<file path="src/rtl/procedural_construct_as.sv">
// -----------------------------------------------------------------------------
// procedural_construct_as
//
// Registered N-bit add/subtract unit built on a bitwise ripple-carry chain.
// Subtraction is A + ~B + 1: B is inverted by Op and Op also feeds the
// chain's carry-in, so a single adder serves both operations.
//
// Parameters
//   N          operand/result width in bits (N >= 2)
//
// Ports
//   clk        system clock, all state updates on its rising edge
//   rst        synchronous, active-high reset
//   A, B       N-bit operands (two's complement or unsigned)
//   Op         0 = A+B, 1 = A-B
//   in_valid   A, B and Op are sampled on an edge where in_valid=1
//   S          registered N-bit result (modulo 2^N)
//   Cout       registered carry out of the MSB stage
//                (add: unsigned overflow, subtract: 1 = no borrow)
//   V          registered two's-complement overflow flag
//   out_valid  S, Cout and V hold a result produced on the previous edge
// -----------------------------------------------------------------------------
module procedural_construct_as #(
  parameter int N = 12
) (
  input  logic         clk,
  input  logic         rst,
  input  logic [N-1:0] A,
  input  logic [N-1:0] B,
  input  logic         Op,
  input  logic         in_valid,
  output logic [N-1:0] S,
  output logic         Cout,
  output logic         V,
  output logic         out_valid
);

  // One full-adder stage: returns {carry_out, sum}.
  function automatic logic [1:0] full_add(input logic a, input logic b, input logic c);
    logic sum_v;
    logic carry_v;
    sum_v   = a ^ b ^ c;
    carry_v = (a & b) | (c & (a ^ b));
    return {carry_v, sum_v};
  endfunction

  logic [N-1:0] b_s;        // B conditionally inverted by Op
  logic [N-1:0] sum_s;      // combinational result bits
  logic [1:0]   stage_s;    // {carry, sum} of the stage being evaluated
  logic         carry_s;    // running carry through the chain
  logic         c_msb_s;    // carry into the MSB stage, c_(N-1)
  logic         c_out_s;    // carry out of the MSB stage, c_N

  logic [N-1:0] s_r;
  logic         cout_r;
  logic         v_r;
  logic         out_valid_r;

  // Ripple-carry chain; the running carry is threaded through a single
  // variable so no combinational vector feeds back on itself.
  always_comb begin
    b_s     = B ^ {N{Op}};
    sum_s   = {N{1'b0}};
    stage_s = 2'b00;
    carry_s = Op;
    c_msb_s = 1'b0;
    for (int i = 0; i < N; i++) begin
      // Last value captured here is the carry entering stage N-1.
      c_msb_s  = carry_s;
      stage_s  = full_add(A[i], b_s[i], carry_s);
      sum_s[i] = stage_s[0];
      carry_s  = stage_s[1];
    end
    c_out_s = carry_s;
  end

  // Result register: reset wins over a presented transaction; without a
  // transaction the result holds and only out_valid drops.
  always_ff @(posedge clk) begin
    if (rst) begin
      s_r         <= {N{1'b0}};
      cout_r      <= 1'b0;
      v_r         <= 1'b0;
      out_valid_r <= 1'b0;
    end else begin
      out_valid_r <= in_valid;
      if (in_valid) begin
        s_r    <= sum_s;
        cout_r <= c_out_s;
        v_r    <= c_out_s ^ c_msb_s;
      end else begin
        s_r    <= s_r;
        cout_r <= cout_r;
        v_r    <= v_r;
      end
    end
  end

  assign S         = s_r;
  assign Cout      = cout_r;
  assign V         = v_r;
  assign out_valid = out_valid_r;

endmodule

</file>
<file path="config.mk">
export PLATFORM = ihp-sg13g2
export DESIGN_NAME = procedural_construct_as
export DESIGN_NICKNAME = d
export VERILOG_FILES = /design/src/rtl/procedural_construct_as.sv
export SDC_FILE = /design/constraint.sdc
export NUM_CORES = 1
export LEC_CHECK = 0
export BUFFER_PORTS_ARGS = -buffer_cell sg13g2_buf_2
export CAP_MARGIN = 0
export CORE_MARGIN = 25
export CORE_UTILIZATION = 35
export CTS_CLUSTER_SIZE = 6
export DETAILED_ROUTE_END_ITERATION = 10
export PLACE_DENSITY = 0.54
export SLEW_MARGIN = 30
export SYNTH_ARGS = -nofsm -noshare
export SYNTH_HDL_FRONTEND = slang
export SYNTH_SLANG_ARGS = --single-unit
</file>
<file path="constraint.sdc">
create_clock -name clk -period 4 [get_ports clk]
set_clock_uncertainty 0.1 [all_clocks]
set_input_delay 0.8 -clock clk [delete_from_list [all_inputs] [get_ports clk]]
set_output_delay 0.8 -clock clk [all_outputs]
set_load 0.1 [all_outputs]
</file>
<file path="ihp-sg13g2_excerpts/config.mk">
# Some lines of ihp-sg13g2/config.mk
# A value set with ?= is a default, which the design's own settings replace.
export DONT_USE_CELLS += \
sg13g2_lgcp_1 \
sg13g2_sighold \
sg13g2_slgcp_1 \
sg13g2_dfrbp_2
export CORE_MARGIN ?= 17.5
export PLACE_DENSITY ?= 0.65
export MIN_ROUTING_LAYER    ?= Metal2
export MAX_ROUTING_LAYER    ?= Metal5
</file>
<file path="ihp-sg13g2_excerpts/tech.lef">
# Some lines of ihp-sg13g2/lef/sg13g2_tech.lef
LAYER Metal2
  TYPE ROUTING ;
  DIRECTION VERTICAL ;
  PITCH 0.48 ;
  WIDTH 0.20 ;
END Metal2
LAYER Metal3
  TYPE ROUTING ;
  DIRECTION HORIZONTAL ;
  PITCH 0.42 ;
  WIDTH 0.20 ;
END Metal3
LAYER Metal4
  TYPE ROUTING ;
  DIRECTION VERTICAL ;
  PITCH 0.48 ;
  WIDTH 0.20 ;
END Metal4
LAYER Metal5
  TYPE ROUTING ;
  DIRECTION HORIZONTAL ;
  PITCH 0.42 ;
  WIDTH 0.20 ;
END Metal5
# Some lines of ihp-sg13g2/lef/sg13g2_stdcell.lef
SITE CoreSite
  CLASS CORE ;
  SIZE 0.48 BY 3.78 ;
END CoreSite
</file>
<file path="ihp-sg13g2_excerpts/setRC.tcl">
# Some lines of ihp-sg13g2/setRC.tcl
# Resistance in kohm and capacitance in pF, per um of wire. Final timing uses extracted values instead.
set_layer_rc -layer Metal2 -resistance 2.53519E-03 -capacitance 1.69121E-04
set_layer_rc -layer Metal3 -resistance 1.54329E-03 -capacitance 1.82832E-04
set_layer_rc -layer Metal4 -resistance 6.31424E-04 -capacitance 1.66454E-04
set_layer_rc -layer Metal5 -resistance 6.84051E-04 -capacitance 8.57431E-05
set_wire_rc -signal -resistance 2.07259E-03 -capacitance 1.73072E-04
set_wire_rc -clock -resistance 2.48603E-03 -capacitance 1.44812E-04
</file>
<file path="ihp-sg13g2_excerpts/cells.lib">
/* Parts of the Liberty data used for synthesis and timing (excerpt, values as in the source).
   Cells: for some kinds of gate, the type with the most total area after synthesis of run 1. Some
   cells of the worst setup path after layout of run 1 are included. Some of that path's arcs have
   their delay table, in full. The other tables are samples, cut to their first index points.
   Everything else is left out. */
/* ihp-sg13g2/lib/sg13g2_stdcell_typ_1p20V_25C.lib */
library (sg13g2_stdcell_typ_1p20V_25C) {
  delay_model : table_lookup;
  capacitive_load_unit (1,pf);
  leakage_power_unit : "1pW";
  time_unit : "1ns";
  voltage_unit : "1V";
  nom_temperature : 25;
  nom_voltage : 1.2;
  operating_conditions (sg13g2_stdcell_typ_1p20V_25C) {
    process : 1;
    temperature : 25;
    voltage : 1.2;
  }
  lu_table_template (TIMING_DELAY_7x7ds1) {
    variable_1 : input_net_transition;
    variable_2 : total_output_net_capacitance;
  }
  power_lut_template (passive_POWER_7x1ds1) {
    variable_1 : input_transition_time;
  }
  cell (sg13g2_a21oi_1) {
    area : 9.072;
    cell_leakage_power : 114.477;
    pin (Y) {
      direction : "output";
      function : "!((A1*A2)+B1)";
    }
    pin (A1) {
      direction : "input";
      capacitance : 0.00301392;
    }
    pin (A2) {
      direction : "input";
      capacitance : 0.00304949;
    }
    pin (B1) {
      direction : "input";
      capacitance : 0.00287829;
    }
  }
  cell (sg13g2_dfrbpq_1) {
    area : 48.9888;
    cell_leakage_power : 510.516;
    pin (Q) {
      direction : "output";
      function : "IQ";
    }
    pin (CLK) {
      direction : "input";
      capacitance : 0.00276968;
      internal_power () {
        rise_power (passive_POWER_7x1ds1) {
          index_1 ("0.0186, 0.0966");
          values ( \
            "0.0110468, 0.0106605" \
          );
        }
      }
    }
    pin (D) {
      direction : "input";
      capacitance : 0.00141962;
    }
    pin (RESET_B) {
      direction : "input";
      capacitance : 0.00508666;
    }
    ff (IQ,IQN) {
      clear : "RESET_B'";
      clocked_on : "CLK";
      next_state : "D";
    }
  }
  cell (sg13g2_nand3_1) {
    area : 9.072;
    pin (Y) {
      direction : "output";
      function : "!(A*B*C)";
      timing () {
        related_pin : "A";
        timing_sense : negative_unate;
        timing_type : combinational;
        cell_fall (TIMING_DELAY_7x7ds1) {
          index_1 ("0.0186, 0.0966, 0.174, 0.3294, 0.6408, 1.263, 2.5074");
          index_2 ("0.001, 0.0234, 0.039, 0.0648, 0.108, 0.18, 0.3");
          values ( \
            "0.0439296, 0.180243, 0.273306, 0.426913, 0.684112, 1.11264, 1.82685", \
            "0.0694206, 0.217081, 0.310674, 0.464647, 0.722055, 1.15111, 1.86538", \
            "0.0856332, 0.252329, 0.347774, 0.502035, 0.759518, 1.18809, 1.90242", \
            "0.108146, 0.311207, 0.416124, 0.575859, 0.834069, 1.2623, 1.97746", \
            "0.140848, 0.401689, 0.527262, 0.708536, 0.98259, 1.41476, 2.12781", \
            "0.187646, 0.531913, 0.692326, 0.915855, 1.23504, 1.70455, 2.43509", \
            "0.254861, 0.712685, 0.926169, 1.21319, 1.61689, 2.17871, 2.99382" \
          );
        }
      }
    }
    pin (A) {
      direction : "input";
      capacitance : 0.00287977;
    }
    pin (B) {
      direction : "input";
      capacitance : 0.00300949;
    }
    pin (C) {
      direction : "input";
      capacitance : 0.00297917;
    }
  }
  cell (sg13g2_nor2_1) {
    area : 7.2576;
    cell_leakage_power : 82.9235;
    pin (Y) {
      direction : "output";
      function : "!(A+B)";
    }
    pin (A) {
      direction : "input";
      capacitance : 0.00304068;
    }
    pin (B) {
      direction : "input";
      capacitance : 0.00291906;
    }
  }
  cell (sg13g2_xnor2_1) {
    area : 14.5152;
    cell_leakage_power : 194.767;
    pin (Y) {
      direction : "output";
      function : "!(A^B)";
      timing () {
        related_pin : "A";
        timing_sense : non_unate;
        timing_type : combinational;
        cell_fall (TIMING_DELAY_7x7ds1) {
          index_1 ("0.0186, 0.0966, 0.174, 0.3294, 0.6408, 1.263, 2.5074");
          index_2 ("0.001, 0.0234, 0.039, 0.0648, 0.108, 0.18, 0.3");
          values ( \
            "0.0484446, 0.143705, 0.208369, 0.315082, 0.493501, 0.790725, 1.28599", \
            "0.0771565, 0.180533, 0.245791, 0.352727, 0.531286, 0.828727, 1.32394", \
            "0.0959418, 0.212407, 0.280224, 0.388321, 0.567113, 0.86474, 1.36094", \
            "0.121883, 0.265173, 0.340749, 0.455482, 0.637752, 0.935898, 1.43133", \
            "0.155637, 0.347975, 0.440099, 0.571461, 0.76965, 1.07788, 1.57575", \
            "0.196642, 0.470174, 0.590158, 0.755653, 0.989255, 1.33343, 1.85695", \
            "0.25427, 0.635361, 0.806141, 1.02867, 1.32892, 1.74617, 2.34417" \
          );
        }
      }
    }
    pin (A) {
      direction : "input";
      capacitance : 0.00562179;
    }
    pin (B) {
      direction : "input";
      capacitance : 0.00508831;
    }
  }
}
</file>
# == Word level (Yosys, flattened, before mapping) ==
# Cells that the tools add are included.
# word_totals
out_inout_bits,15
ff_bits,15
inputBits,28
elab_cells,66
# op_classes
bitwise_logic,62
# op_table
cell,n
$xor 1x1->1,25
$and 1x1->1,24
$or 1x1->1,12
$xor 12x12->12,1

# == Depth between registers and ports, before layout ==
# Gate-level depths: netlist of run 1.
# depth
word_depth,27
depth_mapped,12
ltp_nobuf,10

# == Least setup slack after synthesis of run 1 ==
# OpenSTA, ideal clock, no wires.
# synth_path
path_kind,input to register
startpoint,in A[2]
endpoint,reg s_r[11] (netlist: S[11])
t_arrival_ns,2.067
path_buffers,1
slack_ns,1.714
path_stages,11
path_cell_list,buf_8 > nand3b_1 > a21o_1 > nand4_1 > nand4_1 > nand4_1 > nand3_1 > a221oi_1 > a221oi_1 > xnor2_1 > a21o_1
# synth_via
elab_chain_cells,20
elab_cells_between_ends,21
cone_classes,21 x bitwise
# synth_rtl
element,line,rtl
start: declaration,28,"input logic [N-1:0] A,"
$xor 1x1->1,43,carry_v = (a & b) | (c & (a ^ b));
$and 1x1->1,43,
$or 1x1->1 (*),43,
$and 1x1->1 (*),43,
$or 1x1->1 (*),43,
$and 1x1->1 (*),43,
$or 1x1->1 (*),43,
$and 1x1->1 (*),43,
[4 not listed],n/a,
$or 1x1->1 (*),43,
$and 1x1->1 (*),43,
$or 1x1->1 (*),43,
$and 1x1->1 (*),43,
$or 1x1->1 (*),43,
$and 1x1->1 (*),43,
$or 1x1->1 (*),43,
$xor 1x1->1 (*),42,sum_v = a ^ b ^ c;
end signal: assignment,81,s_r <= {N{1'b0}};
end signal: assignment,88,s_r <= sum_s;
end signal: assignment,92,s_r <= s_r;
end: declaration,54,logic [N-1:0] s_r;
# Mark *: on every way between the ends. The rest lies on a longest branch, timed or not.
# A chain may end at the register's enable or synchronous reset.

# == Worst setup path in the final report of run 1 ==
# layout_path
startpoint,in Op
endpoint,reg s_r[9] (netlist: S[9])
# layout_via
elab_chain_cells,21
elab_cells_between_ends,39
cone_classes,39 x bitwise
# layout_rtl
element,line,rtl
start: declaration,30,"input logic Op,"
$xor 12x12->12,62,b_s = B ^ {N{Op}};
$xor 1x1->1,43,
$and 1x1->1,43,
$or 1x1->1,43,
$and 1x1->1,43,
$or 1x1->1,43,
$and 1x1->1,43,
$or 1x1->1,43,
[5 not listed],n/a,
$or 1x1->1,43,
$and 1x1->1,43,
$or 1x1->1,43,
$and 1x1->1,43,
$or 1x1->1,43,
$and 1x1->1,43,
$or 1x1->1,43,
$xor 1x1->1 (*),42,
# Marked as above.

# == Cells and area after synthesis of run 1, for the excerpt's cell types ==
# synth_cell_usage
lib_cell,n,area_um2
dfrbpq_1,15,734.8
xnor2_1,23,333.8
nor2_1,32,232.2
a21oi_1,21,190.5
nand3_1,12,108.9
types not in the excerpt (26),143,1398.6
all cells,246,2998.9

# == Slew, load and delay along the final worst setup path of run 1 ==
# Loads are pin plus wire capacitance. Wire resistance can move a delay away from a plain table lookup.
# layout_path_start
path_kind,input to register
input_arrival_ns,0.8000
# layout_arcs
lib_cell,pins,edges,input_wire_delay_ns,in_slew_ns,fanout,load_pF,arc_delay_ns
buf_2,A -> X,rise -> rise,0.0000,0.0001,4,0.0131,0.0655
buf_1,A -> X,rise -> rise,0.0001,0.0364,7,0.0241,0.1249
buf_1,A -> X,rise -> rise,0.0002,0.1044,5,0.0222,0.1476
buf_1,A -> X,rise -> rise,0.0002,0.0980,7,0.0384,0.1911
xnor2_1,A -> Y,rise -> fall,0.0002,0.1617,3,0.0135,0.1568
inv_1,A -> Y,fall -> rise,0.0001,0.1068,1,0.0038,0.0526
nand4_1,A -> Y,rise -> fall,0.0000,0.0402,2,0.0079,0.1202
nand4_1,D -> Y,fall -> rise,0.0001,0.1250,2,0.0083,0.1016
nand3_1,A -> Y,rise -> fall,0.0001,0.0743,6,0.0244,0.2125
buf_1,A -> X,fall -> fall,0.0002,0.2191,5,0.0211,0.1663
o21ai_1,A2 -> Y,fall -> rise,0.0002,0.0769,1,0.0044,0.1050
a22oi_1,B2 -> Y,rise -> fall,0.0000,0.0854,1,0.0036,0.0686
or3_1,B -> X,fall -> fall,0.0000,0.0586,2,0.0076,0.1646
and3_1,A -> X,fall -> fall,0.0000,0.0467,1,0.0045,0.0819
nor4_1,C -> Y,fall -> rise,0.0000,0.0275,1,0.0041,0.1378
# layout_capture
t_arrival_ns,2.6987
required_ns,3.9330
slack_ns,1.2343

==> results of run 1 <==
==> report_power, final <==
part / internal [mW] / switching, mW
clock network: 0.0464 / 0.0350
logic: 0.0654 / 0.126
registers: 0.222 / 0.00434
total: 0.334 / 0.166
==> registers in the layout (all words and copies together), names as in the netlist <==
register / flops
S: 12
Cout: 1
V: 1
out_valid: 1
==> cell families (layout without fill, tap and decap cells) <==
family,after synthesis,count (layout),share of synthesized area (%)
AO/OA/AOI/OAI,54,54,17.9
XOR/XNOR,30,30,14.5
buffers and inverters,25,78,7.38
flip-flops,15,15,24.5
multiplexers,3,3,1.82
other,1,15,0.242
AND/OR/NAND/NOR,118,118,33.6
==> layout make-up <==
cell class | instances | area [um^2] | area share (%)
clock buffers | 5 | 72.6 | 2.05
flip-flops and latches | 15 | 735 | 20.8
repair buffers | 58 | 497 | 14.1
tie cells | 15 | 109 | 3.08
clock inverters | 1 | 5.44 | 0.154
multi-input cells | 205 | 2040 | 57.6
inverters | 14 | 81.6 | 2.31
==> per-layer routing <==
layer,global-route usage [%],wire (um)
Metal2,11.4,3540
Metal3,7.29,2890
Metal5,0,0
Metal4,0,22
==> worst max path at each step <==
stage / to / startpoint / cells after the start / slack [ns]
5_1_grt: S[11] / Op / 14 / 1.01
3_5_place_dp: S[11] / Op / 14 / 1.04
2_1_floorplan: S[11] / A[2] / 11 / 1.71
4_1_cts: S[9] / Op / 15 / 1.23
6_report: S[9] / Op / 15 / 1.23
3_3_place_gp: S[11] / Op / 14 / 1.12
==> cells in the final DEF (no fill, tap or decap), drive strengths merged <==
cell / n
dfrbpq: 15
a21o: 2
nand4: 3
or2: 4
a22oi: 7
tiehi: 15
o21ai: 19
nand2: 22
and3: 2
nor2b: 6
nand2b: 16
nor3: 9
a221oi: 5
mux2: 3
buf: 63
nand3b: 2
nor2: 32
or4: 1
xor2: 7
a21oi: 21
xnor2: 23
nor4: 2
or3: 1
nand3: 12
and2: 6
inv: 15
==> per-stage QoR <==
step	std cells	cell area, um^2	setup WS, ns
floorplan	260	3100	1.71
global placement	307	3460	1.12
detailed placement	307	3460	1.04
CTS	313	3540	1.23
global route	313	3540	1.01
finish	313	3540	1.23
==> critical path, cell delays in order <==
cell     delay [ns]
buf_2          0.07
buf_1          0.12
buf_1          0.15
buf_1          0.19
xnor2_1        0.16
inv_1          0.05
nand4_1        0.12
nand4_1        0.10
nand3_1        0.21
buf_1          0.17
o21ai_1        0.11
a22oi_1        0.07
or3_1          0.16
and3_1         0.08
nor4_1         0.14
==> results.md, run 1 <==
- Vias per inst: roughly 5.4
- Die Y-Extent: 143 um
- Final Power: 500 uW
- Global-route wire length before repair: 10,400 um
- DRC Markers: 0
- Mapped Cells: roughly 250
- Wirelength per Cell: 20.6 um
- Vias in the first global route: 1,787
- Critical path required time: 3.93 ns
- R2r setup slk: 3.37 ns
- Most instantiated library cell after synthesis: nor2_1
- RR Endpoint: S[11]
- All-Layer GR Usage: roughly 4.5%
- Setup TNS: 0 ns
- Relative slew slack: 87.8%
- FF-to-FF path depth: 3
- Sequential fraction of the synthesis area: approximately 25%
- Die area: 20,300 um^2
- Worst skew pair latency: roughly 0.18 ns
- Setup Crit Path Kind: in2reg
- CP endpoint kind: flip-flop
- Final hold slack: 0.205 ns
- CTS clock-pin slew for the worst setup and hold paths: approximately 0.03 ns
- H-tree levels: 2
- Number of buffers added on ports: 42
- Antenna violations before repair: 0
- Dominant cell type by area after synthesis: dfrbpq_1
- FF+latch count, synth: 15
- Worst VDD drop: 0.764 mV
- Row Count: 24
- Remaining antenna violation count: 0
- Via count: 1,681
- Final setup viols: 0
- Outcome: completed
- Count of cell types in the netlist: 31
- Least-Margin Pin Slew: between 0.3 and 0.4 ns
- Crit path time final: 2.77 ns
- P_leak: 305 nW
- Max-fanout violation count: 0
- Max Cap Viol: 0
- Core area: ~8300 um^2
- Cell Area, Synth: about 3000 um^2
- Crit path max fanout: 7
- Hold_sp: S[3]
- PD cells: 141 nW/um^2
- Initial drt markers: 123
- Cts repair resizes: 0
- Die width: 143 um
- Pin count of the biggest net entering global routing: 9
- Num tapcells: 0
- Clock tree sinks: 15
- Tcrit/Tclk final: between 60% and 70%
- Hold path endpoint: S[3]
- Final Hold Vio Count: 0
- I/O pin total: 43
- Diode count: 0
- Post-DP HPWL: between 5000 and 6000 um
- Area growth syn-to-layout: 17.9%
- Max Fclk: 362 MHz
- Layout cell share with drive strength beyond 1: 15.7%
- R2R Path Start: S[11]
- Hold path cells: 2
- Initial Utilization: 36.1%
- GPL Wtd Cong: 0.507
- TritonRoute pass-1 iters: 4
- Total gr overflow: 0
- Slew Limit Fails: 0
- Utilization after layout: 42.5%
- Hold crit path type: reg2reg
- Nets: approximately 340
- Hold_buf cts: 0
- Maximum clock path buffer count: 2
- Top cells by count, synth: 32 x nor2_1, 23 x xnor2_1, 22 x nand2_1, 21 x a21oi_1, 19 x o21ai_1
- RSZ-0062 raised after global routing: false
- Top post-synthesis cells by area: dfrbpq_1 25%, xnor2_1 11%, nor2_1 7.7%, a21oi_1 6.4%, o21ai_1 5.7%
- CTS root buf: buf_4
- Final wirelength: 6450 um
- Synth top area share: 24.5%
- Post-Syn Area per Cell: 12.2 um^2
- Worst EP arrival: 2.70 ns
- Number of fill cells in the layout: 572
- Ys flop type: dfrbpq_1
- Ys Warns: 1
- CTS tree: done
- Critical path startpoint category: input port
- Total CTS buffers: 5
- Buffer count from post-CTS setup fixing: 0
(Power assumes the default switching activity.)
==> inputs of run 2 (changes only) <==
- PLACE_DENSITY: 0.54 -> 0.56
- clock period: 4 -> 2.3 ns (I/O delays scaled with it)
==> run 2 against run 1 <==
  * Clock power grew 79%
  * First-iteration DRC count grew 0.81%
  * Register-to-register slack lost 1.7 ns
  * Final area grew 1.7%
  * Critical path type unchanged
  * Critical endpoint is now S[11]
==> results.md, run 2 (synthesis gave the netlist of run 1 again) <==
- Fin area: 3600 um^2
- Remaining antenna violation count: 0
- Num tapcells: 0
- Initial Utilization: ~36%
- CTS tree: done
- Commonest cells after routing, fill and taps aside: 42 x buf_2, 32 x nor2_1, 23 x xnor2_1
- Pre-CTS setup slack: between 0.1 and 0.15 ns
- Diode count: 0
- Total CTS buffers: 5
- Psw: 293 uW
- CTS clock-pin slew for the worst setup and hold paths: 0.04 ns
- Clock tree sinks: 15
- Setup TNS: 0 ns
- Die Y-Extent: 143 um
- Max-fanout violation count: 0
- Comb pwr share: 38.6%
- Net Sw Frac: between 30% and 40%
- Max Fclk: 497 MHz
- Wirelength per Cell: approximately 21 um
- Least-Margin Pin Slew: 0.313 ns
- GPL Wtd Cong: 0.501
- Reg power frac: 44.8%
- R2R Path Start: S[11]
- Via count: roughly 1.7k
- Metal4 Wirelength: 50 um
- Cts repair resizes: 0
- Pin count of the biggest net entering global routing: 9
- Max reg flops: 12
- Post-DP HPWL: 5540 um
- Outcome: completed
- Critical path startpoint category: input port
- Buffer count from post-CTS setup fixing: 0
- Number of buffers added on ports: 42
- Worst EP arrival: around 2.0 ns
- Clock share of power: 16.6%
- Slew Limit Fails: 0
- Area growth syn-to-layout: 20.0%
- Hold crit path type: reg2reg
- DRC Markers: 0
- Hold_sp: S[8]
- CP endpoint kind: flip-flop
- Worst VDD drop: 1.54 mV
- CTS root buf: buf_4
- TritonRoute pass-1 iters: 4
- Multi-input logic area: 2040 um^2
- Hold_buf cts: 0
- PD cells: roughly 240 nW/um^2
- Setup Crit Path Kind: in2reg
- Core area: 8320 um^2
- Worst skew pair latency: ~0.18 ns
- Maximum clock path buffer count: 2
- Final Power: about 900 uW
- Vias in the first global route: approximately 1.8k
- Final wirelength: 6560 um
- Metal3 wire len: between 3000 and 4000 um
- Final setup viols: 0
- Nets: roughly 350
- Tcrit/Tclk final: 87.4%
- Total gr overflow: 0
- Die width: 143 um
- Die area: 20,300 um^2
- Internal Power: about 590 uW
- Final worst slack: 0.289 ns
- Crit path max fanout: 6
- Initial drt markers: about 120
- H-tree levels: 2
- All-Layer GR Usage: roughly 4.5%
- Final Hold Vio Count: 0
- Critical Path Start: A[1]
- Top Layer Used: Metal4
- Layout cell share with drive strength beyond 1: ~16%
- Commonest non-fill, non-tap cell in the layout: buf_2
- Finished Layout Cells: 316
- Number of fill cells in the layout: 561
- Register area: 735 um^2
- RSZ-0062 raised after global routing: false
- Utilization after layout: between 40 and 50%
- Placed cell areas: 3520 um^2
- Crit path time final: 2.01 ns
- P_leak: 305 nW
- Relative slew slack: 87.5%
- Metal2 WL: between 3000 and 4000 um
- Vias per inst: 5.48
- I/O pin total: 43
- Row Count: 24
- Max Cap Viol: 0
- Final hold slack: around 0.20 ns
- Global-route wire length before repair: 10,600 um
- Critical path required time: 2.27 ns
- Antenna violations before repair: 0
- Placed Cells: between 300 and 400
-- run 2: cell types whose count changed in the layout (fill, tap and decap cells not counted) --
cell | previous run | this run
buf_8 | 0 | 2
buf_4 | 5 | 6
-- run 2: path summary, 6_finish.rpt --
path	end	slack [ns]	cells past startpoint
hold reg to reg	S[8]	0.20	2
hold / removal	S[8]	0.20	2
setup reg to reg	S[11]	1.68	3
setup / recovery	S[11]	0.29	11
-- run 2: layout make-up --
class                           instances  share of cell area, %
Tie cell                               15                   3.03
Multi-Input combinational cell        205                   56.6
Clock inverter                          1                  0.151
Sequential cell                        15                   20.4
Clock buffer                            5                   2.02
Timing Repair Buffer                   61                   15.5
Inverter                               14                   2.27
-- run 2: worst max-delay path: stages --
cell      delay [ns]
buf_2           0.08
buf_1           0.12
a21o_1          0.13
nand4_1         0.15
nand4_1         0.11
nand3_1         0.21
nor3_1          0.14
nor4_1          0.07
a221oi_1        0.23
xnor2_1         0.15
a21o_1          0.12
-- run 2: routing by layer --
| layer | global-route usage (%) | up-vias |
|---|---|---|
| Metal5 | 0 | - |
| Metal2 | 11.2 | 754 |
| Metal4 | 0 | 0 |
| Metal1 | - | 966 |
| Metal3 | 7.43 | 11 |
-- run 2: power by group through the flow --
stage	sequential, mW	combinational [mW]	clock (mW)
after floorplan	0.486	0.167	0
after global placement	0.398	0.341	0
after detailed placement	0.398	0.341	0
after CTS	0.395	0.343	0.152
after global routing	0.396	0.373	0.164
final	0.394	0.339	0.146
==> inputs of run 3 (changes only) <==
- CORE_ASPECT_RATIO: not set -> 1.75
- SLEW_MARGIN: 30 -> 10
==> run 3 against run 2 <==
  * Die area increased by 1.8%
  * Clock-buffer cell count is the same
  * Maximum frequency down 3.1%
  * Core utilization is 0.23 points lower
  * Global-route usage decreased by 0.077 points
  * First-iteration DRC count decreased by 28%
  * Clock power barely moved
  * Critical path type unchanged
  * Largest cell class unchanged
  * Largest power group unchanged
==> results.md, run 3 (synthesis gave the netlist of run 1 again) <==
- DRC Markers: 0
- Die Y-Extent: 172 um
- Remaining antenna violation count: 0
- Relative slew slack: about nine tenths
- Antenna violations before repair: 0
- Diode count: 0
- Post-DP HPWL: between 5000 and 6000 um
- GPL Wtd Cong: 0.496
- Setup TNS: 0 ns
- Via count: 1,727
- Worst EP arrival: around 2 ns
- Vias per inst: around 5.4
- Final setup viols: 0
- Crit path time final: between 2 and 2.5 ns
- Critical path required time: roughly 2.2 ns
- Number of buffers added on ports: 42
- Hold path endpoint: S[0]
- P_leak: roughly 300 nW
- Max Fclk: 482 MHz
- FF-to-FF path depth: 3
- Hold_buf cts: 0
- Total CTS buffers: 5
- Die width: 120 um
- All-Layer GR Usage: 4.46%
- Max Cap Viol: 0
- Worst path cell trace: buf_2 > buf_2 > nand3b_1 > a21o_1 > nand4_1 > nand4_1 > nand3_1 > buf_1 > o21ai_1 > a22oi_1 > or3_1 > and3_1 > nor4_1
- Multi-input logic area: approximately 2000 um^2
- Area growth syn-to-layout: 20.0%
- Outcome: completed
- Cts repair resizes: 0
- Max reg flops: 12
- Worst path max stage delay: 0.21 ns
- Least-Margin Pin Slew: 0.289 ns
- PD cells: 242 nW/um^2
- Global-route wire length before repair: 10,200 um
- CP endpoint kind: flip-flop
- Top delay family on crit path: simple AND/OR/NAND/NOR gates
- Setup Crit Path Kind: in2reg
- Buf/Inv on CP: 3
- H-tree levels: 2
- Fin area: 3600 um^2
- Commonest cells after routing, fill and taps aside: 43 x buf_2, 32 x nor2_1, 23 x xnor2_1
- Hold crit path type: reg2reg
- Buffer count from post-CTS setup fixing: 0
- RSZ-0062 raised after global routing: false
- Final worst slack: 0.224 ns
- I/O pin total: 43
- Num tapcells: 0
- Maximum clock path buffer count: 2
- Placed cell areas: 3520 um^2
- Critical path startpoint category: input port
- Layout cell share with drive strength beyond 1: 16.0%
- R2R Path Start: S[11]
- CTS tree: done
- Initial drt markers: 89
- Row Count: 32
- TritonRoute pass-1 iters: 4
- R2r setup slk: between 1.5 and 2 ns
- Initial Utilization: 35.9%
- Number of fill cells in the layout: 571
- Final Hold Vio Count: 0
- Hold_sp: S[0]
- Worst skew pair latency: 0.18 ns
- Commonest non-fill, non-tap cell in the layout: buf_2
- Crit path max-delay cell type: nand3_1
- Utilization after layout: 43.0%
- Worst VDD drop: 1.30 mV
- Nets: 348
- Slew Limit Fails: 0
- CTS clock-pin slew for the worst setup and hold paths: ~0.040 ns
- Crit path max fanout: 7
- Wirelength per Cell: 20.1 um
- Final wirelength: between 6000 and 7000 um
- CTS root buf: buf_4
- Hold path cells: 2
- Tcrit/Tclk final: 90.3%
- Die area: 20,700 um^2
- Total gr overflow: 0
- Pre-CTS setup slack: 0.0453 ns
- RR Endpoint: S[11]
- Max-fanout violation count: 0
- Final hold slack: 0.201 ns
- Pin count of the biggest net entering global routing: 9
- Core area: 8360 um^2
- Register area: 735 um^2
- Clock tree sinks: 15
- Vias in the first global route: 1,756
[run 3: tightest hold or removal path, stage by stage (launching register included)]
cell	delay [ns]
dfrbpq_1	0.18
nor2_1	0.06
nor3_1	0.04
[run 3: worst max-delay path by stage]
stage / slack (ns) / cells past startpoint / to / start
final: 0.22 / 13 / S[9] / Op
after global routing: 0.009 / 13 / S[9] / Op
after CTS: 0.23 / 13 / S[9] / Op
after detailed placement: 0.05 / 13 / S[9] / Op
after global placement: 0.08 / 12 / S[11] / Op
after floorplan: 0.35 / 11 / S[11] / A[2]
[run 3: power breakdown]
group | total [mW] | switching, mW | internal, mW
combinational | 0.335 | 0.217 | 0.118
clock | 0.143 | 0.0620 | 0.0808
sequential | 0.394 | 0.00776 | 0.386
[run 3: cell type report]
| cell class | instances | share of cell area [%] |
|---|---|---|
| clock buffers | 5 | 2.02 |
| clock inverters | 1 | 0.151 |
| inverters | 14 | 2.27 |
| multi-input cells | 205 | 56.6 |
| flip-flops and latches | 15 | 20.4 |
| tie cells | 15 | 3.03 |
| repair buffers | 64 | 15.5 |
[run 3: per-layer routing]
layer | GRT usage (%) | wire [um] | vias up
Metal1 | - | - | 974
Metal2 | 12.5 | 3840 | 737
Metal3 | 6.19 | 2500 | 16
Metal4 | 0 | 70 | 0
Metal5 | 0 | 0 | -
[run 3: per-stage QoR]
stage	std cells	power, mW
global placement	313	0.733
global route	319	0.926
floorplan	260	0.653
CTS	319	0.882
detailed placement	313	0.736
finish	319	0.872
